## config.mk

```make
export PLATFORM = asap7
export DESIGN_NAME = reg_scoreboard_flat
export DESIGN_NICKNAME = d
export VERILOG_FILES = /design/src/rtl/reg_scoreboard_pkg.sv /design/src/rtl/reg_scoreboard_if.sv /design/src/rtl/reg_scoreboard_sb_entry.sv /design/src/rtl/reg_scoreboard.sv /design/src/flat_wrapper.sv
export SDC_FILE = /design/constraint.sdc
export NUM_CORES = 1
export LEC_CHECK = 0
export BUFFER_PORTS_ARGS = -buffer_cell BUFx2_ASAP7_75t_R
export CAP_MARGIN = 20
export CORE_MARGIN = 1
export CORE_UTILIZATION = 55
export CORNER = WC
export CTS_CLUSTER_DIAMETER = 20
export DETAILED_ROUTE_END_ITERATION = 8
export PLACE_DENSITY = 0.77
export SLEW_MARGIN = 20
export SYNTH_ARGS = -nofsm -noshare
export SYNTH_HDL_FRONTEND = slang
export SYNTH_SLANG_ARGS = --single-unit
```

## constraint.sdc

```tcl
# times in ps, capacitances in fF
create_clock -name clk -period 2470 [get_ports clk]
set_input_delay 0 -clock clk [delete_from_list [all_inputs] [get_ports clk]]
set_output_delay 0 -clock clk [all_outputs]
set_load 2 [all_outputs]
```

## src/rtl/reg_scoreboard_pkg.sv

```systemverilog
// Shared constants and types for the register scoreboard.
package reg_scoreboard_pkg;

   localparam int REG_IDX_W    = 5;   // architectural register index width
   localparam int BUNDLE_W     = 3;   // issue slots per bundle
   localparam int CNT_W        = 2;   // per-register countdown width
   localparam int DEF_LOAD_LAT = 2;   // default load-use latency
   localparam int DEF_ALU_LAT  = 1;   // default ALU-use latency

   typedef logic [REG_IDX_W-1:0] reg_idx_t;
   typedef logic [CNT_W-1:0]     cnt_t;

   // The issue edge itself consumes the first latency cycle, so an entry is
   // loaded with LAT-1 and a latency of 1 leaves no hazard at all.
   function automatic cnt_t issue_cnt(input int lat);
      return cnt_t'(lat - 1);
   endfunction

endpackage

```

## src/rtl/reg_scoreboard_if.sv

```systemverilog
// ID-stage bundle / hazard-control bundle between decode and the scoreboard.
interface reg_scoreboard_if;
   import reg_scoreboard_pkg::*;

   reg_idx_t            src1;
   reg_idx_t            src2;
   reg_idx_t            src3;
   logic                issue;
   logic [BUNDLE_W-1:0] slot_wr;
   logic [BUNDLE_W-1:0] slot_ld;
   reg_idx_t            slot_dst0;
   reg_idx_t            slot_dst1;
   reg_idx_t            slot_dst2;
   logic                flush;
   logic                stall;
   logic                pc_write;
   logic                if_id_write;
   logic                id_ex_bubble;

   // Decode side: presents the bundle, obeys the hazard controls.
   modport master (
      output src1, src2, src3, issue, slot_wr, slot_ld,
             slot_dst0, slot_dst1, slot_dst2, flush,
      input  stall, pc_write, if_id_write, id_ex_bubble
   );

   // Scoreboard side.
   modport slave (
      input  src1, src2, src3, issue, slot_wr, slot_ld,
             slot_dst0, slot_dst1, slot_dst2, flush,
      output stall, pc_write, if_id_write, id_ex_bubble
   );

endinterface

```

## src/rtl/reg_scoreboard_sb_entry.sv

```systemverilog
// One scoreboard entry: countdown of cycles until the register is usable.
// Build option SB_FWD_EN: also remember whether the producer was a load, so
// that only load-pending registers raise a hazard.
module sb_entry
   import reg_scoreboard_pkg::*;
(
   input  logic clk,
   input  logic rst,
   input  logic load_en,    // producer issued to this register this cycle
   input  cnt_t load_val,   // countdown to start from
`ifdef SB_FWD_EN
   input  logic load_ld,    // producer is a load
`endif
   output logic hazard      // consumer must wait on this register
);

   cnt_t cnt_d, cnt_q;
`ifdef SB_FWD_EN
   logic ld_d, ld_q;
`endif

   // Next count: a new producer overrides, otherwise count down to zero.
   always_comb begin
      // NOTE: every output gets a default first so no path leaves it unassigned (no latch).
      cnt_d = cnt_q;
      if (load_en) begin
         cnt_d = load_val;
      end else if (cnt_q != '0) begin
         cnt_d = cnt_q - 1'b1;
      end
`ifdef SB_FWD_EN
      ld_d = ld_q;
      if (load_en) begin
         ld_d = load_ld;
      end
`endif
   end

   // Entry state with synchronous clear.
   always_ff @(posedge clk) begin
      // NOTE: non-blocking assignments so all flops sample the pre-edge values.
      if (rst) begin
         cnt_q <= '0;
      end else begin
         cnt_q <= cnt_d;
      end
   end

`ifdef SB_FWD_EN
   // Producer-type flag; only meaningful while the count is nonzero.
   always_ff @(posedge clk) begin
      if (rst) begin
         ld_q <= 1'b0;
      end else begin
         ld_q <= ld_d;
      end
   end

   assign hazard = (cnt_q != '0) && ld_q;
`else
   assign hazard = (cnt_q != '0);
`endif

endmodule

```

## src/rtl/reg_scoreboard.sv

```systemverilog
// Register scoreboard for a 3-slot in-order issue stage.
// Tracks per-register result latency and stalls a dependent bundle in ID.
// Build option SB_FWD_EN: ALU results are forwarded, only loads cause stalls.
module reg_scoreboard
   import reg_scoreboard_pkg::*;
#(
   parameter int NREG     = 32,
   parameter int LOAD_LAT = DEF_LOAD_LAT,
   parameter int ALU_LAT  = DEF_ALU_LAT
) (
   input  logic            clk,
   input  logic            rst,
   reg_scoreboard_if.slave sb
);

   localparam cnt_t LOAD_CNT = issue_cnt(LOAD_LAT);
   localparam cnt_t ALU_CNT  = issue_cnt(ALU_LAT);

   reg_idx_t        src [3];
   reg_idx_t        dst [BUNDLE_W];
   logic [NREG-1:0] hazard;
   logic            stall;
   logic            accept;
   logic [NREG-1:1] ld_en;
   cnt_t            ld_val [NREG-1:1];
   cnt_t            slot_cnt;
`ifdef SB_FWD_EN
   logic [NREG-1:1] ld_flag;
`endif

   assign src[0] = sb.src1;
   assign src[1] = sb.src2;
   assign src[2] = sb.src3;
   assign dst[0] = sb.slot_dst0;
   assign dst[1] = sb.slot_dst1;
   assign dst[2] = sb.slot_dst2;

   // Stall when any nonzero source still has a hazard outstanding.
   always_comb begin
      stall = 1'b0;
      for (int i = 0; i < 3; i++) begin
         if (src[i] != '0 && int'(src[i]) < NREG && hazard[src[i]]) begin
            stall = 1'b1;
         end
      end
   end

   // A flushed or stalled bundle never writes the scoreboard.
   assign accept = sb.issue && !stall && !sb.flush;

   // Per-register load requests from the issuing bundle; same-dst slots keep the larger latency.
   always_comb begin
      ld_en    = '0;
      slot_cnt = '0;
      for (int r = 1; r < NREG; r++) begin
         ld_val[r] = '0;
      end
`ifdef SB_FWD_EN
      ld_flag = '0;
`endif
      for (int s = 0; s < BUNDLE_W; s++) begin
         slot_cnt = sb.slot_ld[s] ? LOAD_CNT : ALU_CNT;
         if (accept && sb.slot_wr[s] && dst[s] != '0 && int'(dst[s]) < NREG) begin
            ld_en[dst[s]] = 1'b1;
            if (slot_cnt > ld_val[dst[s]]) begin
               ld_val[dst[s]] = slot_cnt;
            end
`ifdef SB_FWD_EN
            // Conservative when slots tie: any load makes the entry load-pending.
            ld_flag[dst[s]] = ld_flag[dst[s]] | sb.slot_ld[s];
`endif
         end
      end
   end

   // Register 0 is hardwired zero and never tracked.
   assign hazard[0] = 1'b0;

   for (genvar r = 1; r < NREG; r++) begin : g_entry
      sb_entry u_entry (
         .clk      (clk),
         .rst      (rst),
         .load_en  (ld_en[r]),
         .load_val (ld_val[r]),
`ifdef SB_FWD_EN
         .load_ld  (ld_flag[r]),
`endif
         .hazard   (hazard[r])
      );
   end

   assign sb.stall        = stall;
   assign sb.pc_write     = ~stall;
   assign sb.if_id_write  = ~stall;
   assign sb.id_ex_bubble = stall | sb.flush;

endmodule

```

## src/flat_wrapper.sv

```systemverilog
// flat-port wrapper written by rule: the top's interface ports become plain ports
module reg_scoreboard_flat import reg_scoreboard_pkg::*;
#(
   parameter int NREG     = 32,
   parameter int LOAD_LAT = DEF_LOAD_LAT,
   parameter int ALU_LAT  = DEF_ALU_LAT
)
  (clk, rst, sb_src1, sb_src2, sb_src3, sb_issue, sb_slot_wr, sb_slot_ld, sb_slot_dst0, sb_slot_dst1, sb_slot_dst2, sb_flush, sb_stall, sb_pc_write, sb_if_id_write, sb_id_ex_bubble);
  reg_scoreboard_if sb_i ();
  input  logic clk;
  input  logic rst;
  input wire logic [$bits(sb_i.src1)-1:0] sb_src1;
  input wire logic [$bits(sb_i.src2)-1:0] sb_src2;
  input wire logic [$bits(sb_i.src3)-1:0] sb_src3;
  input wire logic [$bits(sb_i.issue)-1:0] sb_issue;
  input wire logic [$bits(sb_i.slot_wr)-1:0] sb_slot_wr;
  input wire logic [$bits(sb_i.slot_ld)-1:0] sb_slot_ld;
  input wire logic [$bits(sb_i.slot_dst0)-1:0] sb_slot_dst0;
  input wire logic [$bits(sb_i.slot_dst1)-1:0] sb_slot_dst1;
  input wire logic [$bits(sb_i.slot_dst2)-1:0] sb_slot_dst2;
  input wire logic [$bits(sb_i.flush)-1:0] sb_flush;
  output wire logic [$bits(sb_i.stall)-1:0] sb_stall;
  output wire logic [$bits(sb_i.pc_write)-1:0] sb_pc_write;
  output wire logic [$bits(sb_i.if_id_write)-1:0] sb_if_id_write;
  output wire logic [$bits(sb_i.id_ex_bubble)-1:0] sb_id_ex_bubble;
  assign sb_i.src1 = sb_src1;
  assign sb_i.src2 = sb_src2;
  assign sb_i.src3 = sb_src3;
  assign sb_i.issue = sb_issue;
  assign sb_i.slot_wr = sb_slot_wr;
  assign sb_i.slot_ld = sb_slot_ld;
  assign sb_i.slot_dst0 = sb_slot_dst0;
  assign sb_i.slot_dst1 = sb_slot_dst1;
  assign sb_i.slot_dst2 = sb_slot_dst2;
  assign sb_i.flush = sb_flush;
  assign sb_stall = sb_i.stall;
  assign sb_pc_write = sb_i.pc_write;
  assign sb_if_id_write = sb_i.if_id_write;
  assign sb_id_ex_bubble = sb_i.id_ex_bubble;
  reg_scoreboard #(.NREG(NREG), .LOAD_LAT(LOAD_LAT), .ALU_LAT(ALU_LAT)) u_core (.clk(clk), .rst(rst), .sb(sb_i));
endmodule
```

==> summary.txt, run 1 <==
run status: finished clean
Post-DRT Antenna Nets: 0
Top FF cell, synth: DFFHQNx1
Worst Hold Class: in2reg
FMAX: 919 MHz
max reg flops: 62
pin count of the biggest net entering global routing: 29
Worst setup EP type: flop
period utilization: 44.1%
core area: 176 sq um
fin crit period: 1088 ps
highest routed layer: M6
DP HPWL: 2.05 mm
Synthesis Warnings: 1
n_diodes: 0
synth unique cells: 44
global route total overflow: 0
WL M2: 894 microns
Mapped Nets: 933
DIE WIDTH: 15.4 microns
First DRT Iteration DRCs: 311
WL per Instance: 2.71 microns
crit path launch type: flop
P&R area growth vs syn: 3.39%
Rel. slew slack: 36.1%
vias in the first global route: 7647
Clock Skew: 7.41 ps
synth cell count leaders: 122 x INVx1, 75 x AND3x1, 62 x DFFHQNx1, 55 x AND2x2, 52 x OR4x1
height of the die: 15.4 microns
# rows: 49
number of clock buffers inserted by TritonCTS: 9
ratio of cells with drive above 1 in the final layout: 27.0%
DIE AREA: 237 sq um
Top Registers: u_core.g_entry.u_entry.cnt_q (62)
post-layout net count: 928
drt drc: 0
routed wl M4: 448 microns
Max Transition Viols Final: 0
sequential fraction of the synthesis area: 18.3%
All-Layer GR Usage: 13.1%
top cell type by total area after synthesis: DFFHQNx1
CTS root buf: BUFx4
first-pass GRT wire length: 4.04 mm
Clock Latency Late Sink: 92 ps
Starting Density: 56.1%
io pins: 44
Synth top area share: 18.3%
Initial DRT Pass Iterations: 4
via count: 8999
Max Cap Viol: 0
Power Density: 599 nW/um^2
global placement routability congestion: 0.625
top-count cell post-synth: INVx1
DR vias/cell: 9.08
average cell area after synthesis: 0.111 sq um
CTS H-tree lvls: 3
M3 wire length: 1.23 mm
CP required: 2541 ps
Design Area, Final: 102 sq um
Post-Synthesis Cells: 893
CP max FO: 26
unrepaired setup endpoints after global routing: false
Worst VDD drop: 0.000238 V
setup TNS: 0 ps
asr flop ratio synth: 0%
setup violators final: 0
post-synthesis cell area: 98.9 sq um
CTS clock-pin slew for the worst setup and hold paths: 37 ps
Final Hold Viols: 0
Biggest register: u_core.g_entry.u_entry.cnt_q
DP Area: 99.9 sq um
CP Class: reg2reg
top post-synthesis cells by area: DFFHQNx1 18%, AND3x1 6.6%, INVx1 5.4%
Buffers on Ports: 43
clk sinks: 62
Clock Tree Buf Depth: 2
Seq cells post-synth: 62
arrival time at the worst endpoint: 1159 ps
Pleak: 1210 nW
post-cts sizing count: 0
CTS tree: built
worst slew pin tran: 205 ps
Routed WL: 2.68 mm
power by group:
| part | leakage [nW] | internal (mW) | switching (mW) |
|---|---|---|---|
| clock network | 42.9 | 0.0128 | 0.00959 |
| registers | 155 | 0.0233 | 0.0000348 |
| logic | 1010 | 0.00514 | 0.00915 |
| total | 1210 | 0.0413 | 0.0188 |
worst max-delay path, stage by stage (launching register included):
cell and delay, ps:
DFFHQNx1 112, NAND3x1 23, OA211x2 56, AO21x1 34, OR4x1 58, AO22x1 49
AO211x2 73, OR3x1 85, OA21x2 47, OA31x2 36, OR4x2 129, OR2x2 73
AOI22x1 36, OA222x2 60, AO211x2 56, AND5x2 79, OA211x2 48
metrics by stage:
stage / util (%) / hold slack (ps) / setup WS (ps) / instances / power [mW]
CTS: 58.0 / 10.6 / 1396 / 991 / 0.0609
global route: 58.0 / 12.7 / 1358 / 991 / 0.0625
finish: 58.0 / 15.6 / 1382 / 991 / 0.0612
detailed placement: 56.6 / 75.8 / 1387 / 974 / 0.0394
global placement: 56.6 / 76.5 / 1396 / 974 / 0.0394
floorplan: - / 26.7 / 1480 / 893 / 0.0376
repair_timing:
action | in CTS | in global routing
hold endpoints to repair | 11 | 0
hold buffers | 1 | 0
setup buffers | 0 | 0
logic make-up after synthesis:
family	count (synthesis)	synth area share (%)
buf+inv	187	10.8
simple gates	362	34.8
xor+xnor	1	0.162
compound gates	281	36.0
flops	62	18.3
area by class of cell:
type	instances	area [sq um]
Sequential cell	62	18.1
Multi-Input combinational cell	644	70.2
Timing Repair Buffer	46	3.35
Clock buffer	12	1.91
Clock inverter	4	0.379
Tap cell	98	2.86
Inverter	125	5.51
Fill cell	1021	74.2
metal layers:
metal,vias up,GRT usage (%)
M7,-,0
M6,0,0
M5,9,3.42
M4,120,3.90
M3,972,25.6
M2,4576,30.8
M1,3322,-
final timing paths:
| kind | start | cells after the start | end | slack [ps] |
|---|---|---|---|---|
| max | u_core.g_entry[3].u_entry.cnt_q[0]$_SDFFE_PP0P_ | 16 | u_core.g_entry[17].u_entry.cnt_q[0]$_SDFFE_PP0P_ | 1382 |
| min | rst | 4 | u_core.g_entry[5].u_entry.cnt_q[1]$_SDFFE_PP0P_ | 16 |
| max reg2reg | u_core.g_entry[3].u_entry.cnt_q[0]$_SDFFE_PP0P_ | 16 | u_core.g_entry[17].u_entry.cnt_q[0]$_SDFFE_PP0P_ | 1382 |
| min reg2reg | u_core.g_entry[10].u_entry.cnt_q[1]$_SDFFE_PP0P_ | 2 | u_core.g_entry[10].u_entry.cnt_q[1]$_SDFFE_PP0P_ | 89 |
layout by cell type, fill, tap and decap left out, types with 34 or more instances in the layout:
cell type,netlist,final
OA21x2,36,36
DFFHQNx1,62,62
OR4x1,52,52
BUFx2,51,46
AND3x1,75,75
INVx1,122,122
NAND2x1,34,34
AO32x1,38,38
AO21x1,46,46
OR3x1,39,39
NOR2x1,36,36
AND2x2,55,55
Note: power is estimated with default switching activity, not from simulation.
==> run 2: changes to the inputs <==
==> constraint.sdc (replaced) <==
# times in ps, capacitances in fF
create_clock -name clk -period 1020 [get_ports clk]
set_input_delay 0 -clock clk [delete_from_list [all_inputs] [get_ports clk]]
set_output_delay 0 -clock clk [all_outputs]
set_load 2 [all_outputs]
==> run 2 against run 1 <==
  * Largest power group is now clock
  * Critical endpoint unchanged
  * Critical path type unchanged
  * Cell count rose by 6.5%
  * Power grew to 2.5 times the previous value
  * Sequential share of layout area decreased by 0.92 points
==> summary.txt, run 2 (synthesis results as in run 1) <==
run status: finished clean (unchanged)
height of the die: 15.4 microns (unchanged)
CP Class: reg2reg (unchanged)
number of clock buffers inserted by TritonCTS: 9 (unchanged)
CTS clock-pin slew for the worst setup and hold paths: 32 ps (was 37 ps)
max incr delay on CP: 100 ps (was 129 ps)
arrival time at the worst endpoint: 1075 ps (was 1159 ps)
pin count of the biggest net entering global routing: 29 (unchanged)
All-Layer GR Usage: 13.6% (was 13.1%)
CP max FO: 8 (was 26)
Post-DRT Antenna Nets: 0 (unchanged)
Buffers on Ports: 43 (unchanged)
FF/Latch Area: 18.1 sq um (unchanged)
CTS root buf: BUFx4 (unchanged)
Pleak: 1320 nW (was 1210 nW)
Max Transition Viols Final: 0 (unchanged)
Clk pwr share: 37.7% (was 36.6%)
most used cell, CP: OR3x1
final cell count without fillers: 1055 (was 991)
slowest stage cell on the critical path: DFFHQNx1 (was OR4x2)
P&R area growth vs syn: 9.04% (was 3.39%)
worst path cell trace: INVx1, OR3x1, OA211x2, OR3x1, AO221x2, AO211x2, OR3x1, OA21x2, OA31x2, OR4x2, BUFx3, AOI21x1, AO211x2, AO21x1, AND4x2, AND5x2, OA211x2 (was NAND3x1, OA211x2, AO21x1, OR4x1, AO22x1, AO211x2, OR3x1, OA21x2, OA31x2, OR4x2, OR2x2, AOI22x1, OA222x2, AO211x2, AND5x2, OA211x2)
first-pass GRT wire length: 4.20 mm (was 4.04 mm)
Clock Tree Buf Depth: 2 (unchanged)
Top Registers: u_core.g_entry.u_entry.cnt_q (62) (unchanged)
Starting Density: 56.1% (unchanged)
highest routed layer: M6 (unchanged)
Clock Latency Late Sink: 92 ps (about the same)
CTS H-tree lvls: 3 (unchanged)
Biggest register: u_core.g_entry.u_entry.cnt_q (unchanged)
Fillers: 972 (was 1021)
Hold Path Origin: sb_slot_wr[2] (was rst)
worst r2r src: u_core.g_entry[13].u_entry.cnt_q[1]$_SDFFE_PP0P_ (was u_core.g_entry[3].u_entry.cnt_q[0]$_SDFFE_PP0P_)
Buf+Inv Stages, Crit Path: 2 (was 0)
routed wl M4: 495 microns (was 448 microns)
Final Hold Viols: 0 (unchanged)
global placement routability congestion: 0.666 (was 0.625)
post-layout net count: 992 (was 928)
Clock Skew: 7.10 ps (was 7.41 ps)
n_diodes: 0 (unchanged)
DIE AREA: 237 sq um (unchanged)
DR vias/cell: 8.91 (was 9.08)
Worst setup EP type: flop (unchanged)
Cells after DPL: 1029 (was 974)
DP HPWL: 2.13 mm (was 2.05 mm)
M3 wire length: 1.31 mm (was 1.23 mm)
Routed WL: 2.85 mm (was 2.68 mm)
fin util: 61.1% (was 58.0%)
clk sinks: 62 (unchanged)
Pwr Total: 0.155 mW (was 0.0612 mW)
ratio of cells with drive above 1 in the final layout: 32.2% (was 27.0%)
Top delay family on crit path: compound AO/OA/AOI/OAI gates (unchanged)
FMAX: 996 MHz (was 919 MHz)
io pins: 44 (unchanged)
drt drc: 0 (unchanged)
Initial DRT Pass Iterations: 4 (unchanged)
Power Density: 1440 nW/um^2 (was 599 nW/um^2)
core area: 176 sq um (unchanged)
most frequent cells in the layout: 122 x INVx1, 101 x BUFx2, 74 x AND3x1 (was 122 x INVx1, 75 x AND3x1, 62 x DFFHQNx1)
Max Cap Viol: 0 (unchanged)
WL per Instance: 2.70 microns (was 2.71 microns)
sequential share of power: 36.5% (was 38.4%)
WL M2: 906 microns (was 894 microns)
max reg flops: 62 (unchanged)
Comb power frac: 25.8% (was 25.0%)
DIE WIDTH: 15.4 microns (unchanged)
worst slew pin tran: 210 ps (was 205 ps)
Rel. slew slack: 34.3% (was 36.1%)
most common cell after layout, fill and taps aside: INVx1 (unchanged)
# rows: 49 (unchanged)
Worst Hold Class: in2reg (unchanged)
crit path launch type: flop (unchanged)
Worst VDD drop: 0.000861 V (was 0.000238 V)
CP required: 1091 ps (was 2541 ps)
area of the multi-input gates: 70.8 sq um (was 70.2 sq um)
period utilization: 98.4% (was 44.1%)
setup violators final: 0 (unchanged)
global route total overflow: 0 (unchanged)
Crit. Startpoint: u_core.g_entry[13].u_entry.cnt_q[1]$_SDFFE_PP0P_ (was u_core.g_entry[3].u_entry.cnt_q[0]$_SDFFE_PP0P_)
CTS tree: built (unchanged)
fin crit period: 1004 ps (was 1088 ps)
NetSw: 0.0471 mW (was 0.0188 mW)
vias in the first global route: 8026 (was 7647)
via count: 9404 (was 8999)
Sw Ratio: 30.3% (was 30.7%)
First DRT Iteration DRCs: 347 (was 311)
internal power: 0.107 mW (was 0.0413 mW)
run 2: cell count changes in the layout (fill, tap and decap cells not counted), moves of 2 or more:
cell,previous run,this run
BUFx2,46,101
BUFx10,0,2
BUFx6f,0,3
BUFx3,0,4
run 2: worst paths after layout:
path                                                 endpoint  slack, ps  depth (start not counted)
max          u_core.g_entry[17].u_entry.cnt_q[0]$_SDFFE_PP0P_         16                         17
min           u_core.g_entry[3].u_entry.cnt_q[0]$_SDFFE_PP0P_         15                          4
max reg2reg  u_core.g_entry[17].u_entry.cnt_q[0]$_SDFFE_PP0P_         16                         17
min reg2reg   u_core.g_entry[6].u_entry.cnt_q[1]$_SDFFE_PP0P_         90                          2
run 2: power groups by stage:
stage | clock network, mW | registers [mW] | logic (mW)
2_1_floorplan | 0 | 0.0590 | 0.0302
3_3_place_gp | 0 | 0.0590 | 0.0369
3_5_place_dp | 0 | 0.0590 | 0.0371
4_1_cts | 0.0587 | 0.0567 | 0.0373
5_1_grt | 0.0607 | 0.0566 | 0.0410
6_report | 0.0586 | 0.0567 | 0.0401
run 2: layer usage:
metal  track usage (%)  up-vias
M4                5.18      154
M6                   0        0
M3                27.2     1066
M5                2.85       20
M2                30.8     4709
M1                   -     3455
M7                   0        -
run 2: timing repair:
action	4_1_cts	5_1_grt
setup endpoints to repair	0	30
gates resized for setup	0	7
setup buffers	0	7
hold endpoints to repair	14	0
hold buffers	1	0
run 2: layout make-up:
type                       instances  share of cell area [%]
timing repair buffer             108                    7.56
tap                               98                    2.65
clock buffer                      13                    2.04
multi-input combinational        646                    65.6
sequential                        62                    16.8
inverter                         125                    5.11
clock inverter                     3                   0.284
run 2: worst min-delay path, delay by kind of cell:
family          cells  cell delay, ps
buf+inv             1              26
compound gates      1              33
simple gates        2              70
run 2: per-stage QoR:
stage               hold slack, ps  instance area (sq um)  TNS [ps]  worst slack, ps
CTS                           9.35                    107         0             2.04
floorplan                     26.7                   98.9         0             30.3
global placement              75.8                    104         0             15.8
global route                  12.1                    108    -0.605           -0.605
detailed placement            75.8                    104         0             4.76
finish                        15.1                    108         0             16.1
==> run 3: changes to the inputs <==
--- a/config.mk
+++ b/config.mk
@@ -6,7 +6,7 @@
 export NUM_CORES = 1
 export LEC_CHECK = 0
 export BUFFER_PORTS_ARGS = -buffer_cell BUFx2_ASAP7_75t_R
-export CAP_MARGIN = 20
+export CAP_MARGIN = 15
 export CORE_MARGIN = 1
 export CORE_UTILIZATION = 55
 export CORNER = WC
==> constraint.sdc (replaced) <==
# times in ps, capacitances in fF
create_clock -name clk -period 1200 [get_ports clk]
set_input_delay 0 -clock clk [delete_from_list [all_inputs] [get_ports clk]]
set_output_delay 0 -clock clk [all_outputs]
set_load 2 [all_outputs]
==> run 3 against run 2 <==
  * Cell count shrank 6.1%
  * Clock power down 11%
  * Global-route usage down 0.20 points
  * Non-clock buffer count is 62 lower
  * Sequential share of layout area up 0.85 points
  * Final area fell by 4.9%
  * Clock skew up 0.17 ps
==> summary.txt, run 3 (synthesis results as in run 1) <==
run status: finished clean (unchanged)
crit path launch type: flop (unchanged)
vias in the first global route: 7856 (was 8026)
n_diodes: 0 (unchanged)
first-pass GRT wire length: 4.12 mm (was 4.20 mm)
CTS clock-pin slew for the worst setup and hold paths: 33 ps (was 32 ps)
most common cell after layout, fill and taps aside: INVx1 (unchanged)
CP max FO: 26 (was 8)
sequential share of power: 36.8% (was 36.5%)
clk sinks: 62 (unchanged)
Initial DRT Pass Iterations: 4 (unchanged)
DR vias/cell: 9.18 (was 8.91)
WL per Instance: 2.73 microns (was 2.70 microns)
WL M2: 897 microns (was 906 microns)
global placement routability congestion: 0.628 (was 0.666)
DIE AREA: 237 sq um (unchanged)
DP Area: 99.9 sq um (was 104 sq um)
CTS root buf: BUFx4 (unchanged)
Worst setup EP type: flop (unchanged)
routed wl M4: 449 microns (was 495 microns)
DIE WIDTH: 15.4 microns (unchanged)
All-Layer GR Usage: 13.4% (was 13.6%)
CTS H-tree lvls: 3 (unchanged)
period utilization: 90.9% (was 98.4%)
max reg flops: 62 (unchanged)
setup violators final: 0 (unchanged)
Power Density: 1280 nW/um^2 (was 1440 nW/um^2)
Top Registers: u_core.g_entry.u_entry.cnt_q (62) (unchanged)
pre-CTS setup slack: 114 ps (was 4.76 ps)
most frequent cells in the layout: 122 x INVx1, 75 x AND3x1, 62 x DFFHQNx1 (was 122 x INVx1, 101 x BUFx2, 74 x AND3x1)
NetSw: 0.0388 mW (was 0.0471 mW)
height of the die: 15.4 microns (unchanged)
CP Class: reg2reg (unchanged)
Clock Tree Buf Depth: 2 (unchanged)
worst path cell trace: NAND3x1, OA211x2, AO21x1, OR4x1, AO22x1, AO211x2, OR3x1, OA21x2, OA31x2, OR4x2, OR2x2, AOI22x1, OA222x2, AO211x2, AND5x2, OA211x2 (was INVx1, OR3x1, OA211x2, OR3x1, AO221x2, AO211x2, OR3x1, OA21x2, OA31x2, OR4x2, BUFx3, AOI21x1, AO211x2, AO21x1, AND4x2, AND5x2, OA211x2)
Pwr Total: 0.131 mW (was 0.155 mW)
Setup Buffers After CTS: 0 (unchanged)
Design Area, Final: 103 sq um (was 108 sq um)
Post-DRT Antenna Nets: 0 (unchanged)
global route total overflow: 0 (unchanged)
Clk pwr share: 39.9% (was 37.7%)
worst slew pin tran: 211 ps (was 210 ps)
Final WS setup: 110 ps (was 16.1 ps)
Clock Latency Late Sink: 92 ps (about the same)
slowest stage cell on the critical path: OR4x2 (was DFFHQNx1)
DP HPWL: 2.06 mm (was 2.13 mm)
core area: 176 sq um (unchanged)
drt drc: 0 (unchanged)
Buffers on Ports: 43 (unchanged)
First DRT Iteration DRCs: 343 (was 347)
via count: 9093 (was 9404)
setup TNS: 0 ps (unchanged)
Worst Hold Class: in2reg (unchanged)
Pleak: 1220 nW (was 1320 nW)
Routed WL: 2.70 mm (was 2.85 mm)
max incr delay on CP: 128 ps (was 100 ps)
Biggest register: u_core.g_entry.u_entry.cnt_q (unchanged)
CTS tree: built (unchanged)
number of clock buffers inserted by TritonCTS: 9 (unchanged)
post-layout net count: 928 (was 992)
M3 wire length: 1.26 mm (was 1.31 mm)
Max Transition Viols Final: 0 (unchanged)
arrival time at the worst endpoint: 1160 ps (was 1075 ps)
CP required: 1270 ps (was 1091 ps)
Sw Ratio: 29.6% (was 30.3%)
Final Hold Viols: 0 (unchanged)
Rel. slew slack: 34.0% (was 34.3%)
io pins: 44 (unchanged)
unrepaired setup endpoints after global routing: false
Clock Skew: 7.27 ps (was 7.10 ps)
internal power: 0.0911 mW (was 0.107 mW)
FMAX: 917 MHz (was 996 MHz)
post-cts sizing count: 0 (unchanged)
P&R area growth vs syn: 3.74% (was 9.04%)
fin crit period: 1090 ps (was 1004 ps)
Worst VDD drop: 0.000674 V (was 0.000861 V)
pin count of the biggest net entering global routing: 29 (unchanged)
# rows: 49 (unchanged)
Fin Hold WS: 16.3 ps (was 15.1 ps)
ratio of cells with drive above 1 in the final layout: 27.0% (was 32.2%)
Starting Density: 56.1% (unchanged)
Max Cap Viol: 0 (unchanged)
Comb power frac: 23.3% (was 25.8%)
## run 3: cell count changes in the layout (fill, tap and decap cells not counted), sizes merged
cell,previous run,this run
AO211,5,4
BUF,121,59
OR4,54,53
## run 3: area by class of cell
| type | count | area [sq um] |
|---|---|---|
| clock buffers | 13 | 2.35 |
| clock inverters | 3 | 0.292 |
| fillers | 1012 | 73.8 |
| inverters | 125 | 5.51 |
| multi-input cells | 644 | 70.2 |
| flip-flops and latches | 62 | 18.1 |
| well taps | 98 | 2.86 |
| repair buffers | 46 | 3.35 |
## run 3: per-stage QoR
stage          util, %  instances
5_1_grt           58.2        991
6_report          58.2        991
3_5_place_dp      56.6        974
4_1_cts           58.2        991
2_1_floorplan        -        893
3_3_place_gp      56.6        974
## run 3: timing repair
| item | 4_1_cts | 5_1_grt |
|---|---|---|
| setup endpoints to repair | 0 | 0 |
| hold buffers | 1 | 0 |
| endpoints found under the hold margin | 11 | 0 |
## run 3: power by group through the flow
stage	sequential [mW]	clock [mW]	combinational (mW)
after floorplan	0.0502	0	0.0258
after global placement	0.0502	0	0.0296
after detailed placement	0.0502	0	0.0297
after CTS	0.0482	0.0525	0.0298
after global routing	0.0482	0.0541	0.0315
final	0.0482	0.0523	0.0305
## run 3: metal layers
| metal | global-route usage, % | vias up | part of all wire [%] |
|---|---|---|---|
| M7 | 0 | - | 0 |
| M6 | 0 | 0 | 0 |
| M5 | 3.73 | 2 | 3.7 |
| M4 | 4.40 | 114 | 17 |
| M3 | 26.1 | 1017 | 46 |
| M2 | 31.0 | 4638 | 33 |
| M1 | - | 3322 | - |
## run 3: path summary, 6_finish.rpt
check	start	slack, ps	cells past startpoint	to
max	u_core.g_entry[3].u_entry.cnt_q[0]$_SDFFE_PP0P_	110	16	u_core.g_entry[17].u_entry.cnt_q[0]$_SDFFE_PP0P_
min	sb_slot_wr[2]	16	4	u_core.g_entry[2].u_entry.cnt_q[0]$_SDFFE_PP0P_
max reg2reg	u_core.g_entry[3].u_entry.cnt_q[0]$_SDFFE_PP0P_	110	16	u_core.g_entry[17].u_entry.cnt_q[0]$_SDFFE_PP0P_
min reg2reg	u_core.g_entry[10].u_entry.cnt_q[1]$_SDFFE_PP0P_	89	2	u_core.g_entry[10].u_entry.cnt_q[1]$_SDFFE_PP0P_
## run 3: worst max-delay path, delay by kind of cell, from the launching register on
kind            cells  cell delay, ps
compound gates     10             499
flops               1             112
simple gates        6             446
